$ cat src/rtl/fetch_queue.sv
// Instruction-fetch front end: owns the fetch PC, issues in-order imem
// requests under a credit limit, buffers responses with their PC in a
// DEPTH-entry queue and hands them to IF/ID over valid/ready. A redirect
// flushes the queue and marks every in-flight response as stale.
module fetch_queue #(
  parameter int unsigned DEPTH           = 4,
  parameter int unsigned MAX_OUTSTANDING = 2,
  parameter logic [63:0] RESET_PC        = 64'h0
) (
  input  logic                       clk,
  input  logic                       reset,
  output logic                       imem_req_valid,
  input  logic                       imem_req_ready,
  output logic [63:0]                imem_req_addr,
  input  logic                       imem_resp_valid,
  input  logic [31:0]                imem_resp_instr,
  input  logic                       redirect,
  input  logic [63:0]                redirect_pc,
  output logic                       out_valid,
  input  logic                       out_ready,
  output logic [31:0]                out_instr,
  output logic [63:0]                out_pc,
  output logic [$clog2(DEPTH+1)-1:0] occupancy,
  output logic                       resp_err
);

  localparam int unsigned CW = $clog2(DEPTH + 1);
  localparam int unsigned PW = $clog2(DEPTH);

  typedef enum logic [1:0] {
    HOLD,
    RUN,
    DRAIN
  } state_t;

  state_t          state;
  state_t          state_nxt;
  logic [63:0]     fetch_pc;
  logic [63:0]     resp_pc;
  logic [CW-1:0]   outstanding;
  logic [CW-1:0]   outstanding_nxt;
  logic [CW-1:0]   drop_cnt;
  logic [CW-1:0]   drop_nxt;
  logic [CW-1:0]   count;
  logic [PW-1:0]   wr_ptr;
  logic [PW-1:0]   rd_ptr;
  logic [31:0]     instr_q [DEPTH];
  logic [63:0]     pc_q    [DEPTH];
  logic [CW:0]     credit_sum;
  logic            resp_ok;
  logic            resp_live;
  logic            resp_drop;
  logic            req_fire;
  logic            pop;

  // Response classification: ignored (nothing outstanding), dropped (stale) or live.
  assign resp_ok    = imem_resp_valid && (outstanding != '0);
  assign resp_live  = resp_ok && (drop_cnt == '0);
  assign resp_drop  = resp_ok && (drop_cnt != '0);

  // Queue slots are reserved at request time, so a live response always fits.
  assign credit_sum     = {1'b0, count} + {1'b0, outstanding};
  assign imem_req_valid = (state == RUN) && !redirect
                          && (outstanding < CW'(MAX_OUTSTANDING))
                          && (credit_sum < (CW + 1)'(DEPTH));
  assign req_fire       = imem_req_valid && imem_req_ready;
  assign imem_req_addr  = fetch_pc;

  assign out_valid = (count != '0) && !redirect;
  assign pop       = out_valid && out_ready;
  assign out_instr = (count != '0) ? instr_q[rd_ptr] : '0;
  assign out_pc    = (count != '0) ? pc_q[rd_ptr]    : '0;
  assign occupancy = count;

  // Every request still in flight after a redirect is stale; drop_cnt is set to
  // that remaining count, which equals the old drop_cnt plus the newly stale ones.
  always_comb begin
    drop_nxt = drop_cnt;
    if (redirect) begin
      drop_nxt = outstanding - CW'(resp_ok);
    end else if (resp_drop) begin
      drop_nxt = drop_cnt - CW'(1);
    end
  end

  // Outstanding request count: +1 on request handshake, -1 on any accepted response.
  always_comb begin
    outstanding_nxt = outstanding;
    if (req_fire && !resp_ok) begin
      outstanding_nxt = outstanding + CW'(1);
    end else if (!req_fire && resp_ok) begin
      outstanding_nxt = outstanding - CW'(1);
    end
  end

  // Next-state logic: HOLD for one cycle, DRAIN while stale responses remain.
  always_comb begin
    state_nxt = state;
    case (state)
      HOLD:    state_nxt = RUN;
      RUN:     if (redirect && (drop_nxt != '0)) state_nxt = DRAIN;
      DRAIN:   if (drop_nxt == '0) state_nxt = RUN;
      default: state_nxt = HOLD;
    endcase
  end

  // Control state, PCs, counters and sticky error flag.
  always_ff @(posedge clk or negedge reset) begin
    if (!reset) begin
      state       <= HOLD;
      fetch_pc    <= RESET_PC;
      resp_pc     <= RESET_PC;
      outstanding <= '0;
      drop_cnt    <= '0;
      resp_err    <= 1'b0;
    end else begin
      state       <= state_nxt;
      outstanding <= outstanding_nxt;
      drop_cnt    <= drop_nxt;
      if (imem_resp_valid && (outstanding == '0)) begin
        resp_err <= 1'b1;
      end
      if (redirect) begin
        fetch_pc <= redirect_pc;
        resp_pc  <= redirect_pc;
      end else begin
        if (req_fire) begin
          fetch_pc <= fetch_pc + 64'd4;
        end
        if (resp_live) begin
          resp_pc <= resp_pc + 64'd4;
        end
      end
    end
  end

  // Queue pointers and occupancy; redirect clears the queue ahead of push/pop.
  always_ff @(posedge clk or negedge reset) begin
    if (!reset) begin
      wr_ptr <= '0;
      rd_ptr <= '0;
      count  <= '0;
    end else if (redirect) begin
      wr_ptr <= '0;
      rd_ptr <= '0;
      count  <= '0;
    end else begin
      if (resp_live) begin
        wr_ptr <= wr_ptr + PW'(1);
      end
      if (pop) begin
        rd_ptr <= rd_ptr + PW'(1);
      end
      if (resp_live && !pop) begin
        count <= count + CW'(1);
      end else if (!resp_live && pop) begin
        count <= count - CW'(1);
      end
    end
  end

  // Queue storage: live responses are written with the PC they were fetched from.
  always_ff @(posedge clk) begin
    if (resp_live && !redirect) begin
      instr_q[wr_ptr] <= imem_resp_instr;
      pc_q[wr_ptr]    <= resp_pc;
    end
  end

endmodule

$ cat config.mk
export PLATFORM = ihp-sg13g2
export DESIGN_NAME = fetch_queue
export DESIGN_NICKNAME = d
export VERILOG_FILES = /design/src/rtl/fetch_queue.sv
export SDC_FILE = /design/constraint.sdc
export NUM_CORES = 1
export LEC_CHECK = 0
export BUFFER_PORTS_ARGS = -buffer_cell sg13g2_buf_4
export CORE_MARGIN = 20
export CORE_UTILIZATION = 40
export DETAILED_ROUTE_END_ITERATION = 6
export PLACE_DENSITY_LB_ADDON = 0.15
export SLEW_MARGIN = 20
export SYNTH_ARGS = -nofsm -noshare
export SYNTH_HDL_FRONTEND = slang
export SYNTH_SLANG_ARGS = --single-unit
$ cat constraint.sdc
create_clock -name clk -period 1.75 [get_ports clk]
set_input_delay 0.0875 -clock clk [delete_from_list [all_inputs] [get_ports clk]]
set_output_delay 0.0875 -clock clk [all_outputs]
set_load 0.02 [all_outputs]
==> flow_summary_export.csv <==
group,metric,value,unit
outcome,violations,"fanout limit",
synthesis,synth_compound_gate_area_share,0.03848,
clock_tree,clock_latency,0.34,ns
floorplan,io-pin-count,268,
routing,drc_errors,0,
synthesis,synth_cell_types,35,
timing,finalSetupTns,0,ns
final_layout,final-instance-count-excl-fill,3055,
floorplan,dieArea,147500,um^2
critical_path,crit_required,1.97,ns
clock_tree,cts_tree,"built",
clock_tree,clk_pin_slew_worst_paths,0.03,ns
global_route,grt_pass1_wl,152.0,mm
placed_design,dp_cells,2856,
routing,drt_pass1_iterations,4,
flow_run,maxCapViolCount,0,
placed_design,port_buffers,267,
synthesis,synth-xor-area-share,0.02483,
floorplan,die_height,384.1,um
synthesis,synthMuxAreaShare,0.2155,
critical_path,critical_path_class,"register to register",
synthesis,syn_area,47360,um^2
timing,fin_ws,0.07822,ns
critical_path,path_cells,"and4_1 > and3_1 > and4_2 > buf_2 > nand4_1 > o21ai_1 > nand2b_1",
global_route,grt_pass1_vias,20050,
timing,drv_fanout,1,
final_layout,syn_to_final_growth,27.15,%
clock_tree,clock-sinks,526,
global_route,grt_use_metal4,0.00008513,
final_layout,drive_gt1_frac,0.1574,
critical_path,max_stage_delay,0.29,ns
floorplan,die_w,384.1,um
timing,fin_crit_sh,0.9553,
outcome,status,"finished, violations left",
critical_path,crit_path_end_kind,"register",
timing,rsz0062_at_grt,"yes",
routing,wl,100.7,mm
timing,setup_viol,0,
critical_path,cp_max_fo,8,
global_route,gr-usage-metal3,0.1587,
floorplan,coreArea,116900,um^2
synthesis,yosysSeqAreaShare,0.5441,
floorplan,rows,90,
synthesis,ys_warn_count,1,
critical_path,crit_path_start_kind,"register",
timing,post-route-min-period,1.672,ns
synthesis,synth_top_area_share,0.5441,
synthesis,yosys.area_share.simple,0.1190,
final_layout,nNetsFinal,3144,
critical_path,cp.arrival,1.89,ns
final_layout,n_antenna_cell,0,
routing,ant_nets,0,
global_route,grtUsagemetal2,0.1976,
floorplan,n_tap_cell,0,
global_route,grt-ovfl-total,0,
synthesis,synth_comb_area_leader,"multiplexers",
timing,final_hold_viol_count,0,
global_route,grt_max_degree,17,
placed_design,dpl.hpwl,79.40,mm
power_and_ir_drop,power.density,681.8,nW/um^2
global_route,antenna_found_initial,0,
routing,wl_per_cell,32.96,um
timing,slew_headroom,0.8471,
synthesis,avgSynthCellArea,21.86,um^2
routing,viasPerCell,5.970,
timing,slew_viol_final,0,
timing,worst_clock_skew,0.009094,ns
timing,worstMarginPinSlew,0.3834,ns
power_and_ir_drop,peakVddDrop,12.71,mV
clock_tree,h-tree-depth,4,
synthesis,synth_area_leader_cell,"dfrbpq_1",
power_and_ir_drop,p_leak,4004,nW
global_route,top_usage_layer,"Metal2",
worst_hold_path,hp-class,"primary input to register",
clock_tree,cts-buffers-inserted,83,
routing,vias,18240,
timing,timing.fmax,0.5982,GHz
synthesis,synth_seq_cells,526,
critical_path,slowest_stage,"and4_2",
routing,drt-initial-drc-count,815,
synthesis,synth_area_leaders,"dfrbpq_1 (54%), mux2_1 (14%), mux4_1 (7.7%)",
final_layout,fin_util,0.5151,
floorplan,initial_core_util,0.4051,
placed_design,pre_cts_slack,0.01607,ns
placed_design,gp_congestion,0.5382,
clock_tree,clk_path_buf_depth,3,
synthesis,syn_inst,2167,
clock_tree,cts_root_buf,"buf_16",
global_route,track_usage,0.08830,
per-stage QoR:
stage	total power [mW]	hold WS, ns	area (um^2)
finish	41.06	0.04212	60220
global route	42.52	0.02947	60220
CTS	41.33	0.001046	60130
detailed placement	29.27	0.2754	54120
global placement	29.12	0.2710	54120
floorplan	26.43	0.1845	50140
routing by layer:
layer,part of all wire,routed length [um]
Metal2,0.49,49110
Metal3,0.50,49870
Metal4,0.016,1630
Metal5,0.00079,80
cells by family (layout without fill, tap and decap cells):
family | Yosys count | in the layout
simple gates | 604 | 604
flops | 526 | 526
mux | 457 | 457
buf+inv | 304 | 809
compound gates | 194 | 194
xor+xnor | 81 | 81
other cells | 1 | 384
where the power goes:
part	internal [mW]	switching (mW)
clock	8.04	3.82
combinational	4.80	3.30
sequential	20.0	1.10
total	32.8	8.22
repair_timing:
item / 4_1_cts / 5_1_grt
endpoints found under the setup margin: 55 / 80
gates resized for setup: 1 / 15
hold endpoints to repair: 253 / 0
setup buffers: 0 / 3
hold buffers: 98 / 0
pin swaps: 0 / 7
registers in the layout, summed over array words and instances, names as in the netlist, 2 cells and up:
signal,cells
instr_q,128
resp_pc,63
occupancy,3
state,2
drop_cnt,3
pc_q,256
outstanding,3
rd_ptr,2
wr_ptr,2
imem_req_addr,63
final timing paths:
kind | from | end | slack (ns) | cells past startpoint
min in group asynchronous | reset | imem_req_addr[44] | 0.35 | 2
min reg2reg | pc_q[2][35] | pc_q[2][35] | 0.28 | 2
max | imem_req_addr[8] | imem_req_addr[30] | 0.08 | 7
max reg2reg | imem_req_addr[8] | imem_req_addr[30] | 0.08 | 7
min | out_ready | rd_ptr[1] | 0.04 | 4
max in group asynchronous | reset | resp_pc[26] | 0.84 | 4
final cells by class:
cell class	count	area [um^2]
clock inverters	1	7.258
multi-input cells	1336	18900
clock buffers	97	4400
flip-flops and latches	526	25770
inverters	43	234.1
tie cells	384	2787
fillers	6281	56700
repair buffers	668	8125
worst max-delay path: cells and delay by family (launching register included):
kind / cells / cell delay, ns
flops: 1 / 0.23
buf+inv: 1 / 0.16
simple gates: 5 / 1.00
compound gates: 1 / 0.16
cells in the mapped netlist:
cell type  instances
a21oi_1           21
nor2b_2            1
nand4_1           49
buf_1            128
mux2_1           361
a21o_1             5
mux4_1            96
nand3_1           77
o21ai_1          145
and4_1            20
xnor2_1           56
buf_2             73
and3_1            11
nor2_2             1
nor2_1            43
tiehi              1
nand2_1          157
a22oi_1           22
inv_1             43
and2_1            17
or3_1             10
nand2b_1          14
buf_8              5
buf_4             55
dfrbpq_1         526
nand3b_1          20
nor3_2             6
nor2b_1          109
a221oi_1           1
xor2_1            25
nor3_1            32
or4_1              3
or2_1              4
nor4_2             5
nor4_1            25
placed cells by master (no fill, tap or decap), types with 43 or more instances in the layout:
| cell type | netlist | layout |
|---|---|---|
| inv_1 | 43 | 43 |
| buf_4 | 55 | 289 |
| buf_1 | 128 | 209 |
| nand2_1 | 157 | 157 |
| xnor2_1 | 56 | 56 |
| o21ai_1 | 145 | 145 |
| mux4_1 | 96 | 96 |
| buf_16 | 0 | 97 |
| nand4_1 | 49 | 49 |
| buf_2 | 73 | 61 |
| dlygate4sd3_1 | 0 | 98 |
| dfrbpq_1 | 526 | 525 |
| mux2_1 | 361 | 361 |
| tiehi | 1 | 384 |
| nor2b_1 | 109 | 109 |
| nand3_1 | 77 | 77 |
Note: power is estimated with default switching activity, not from simulation.
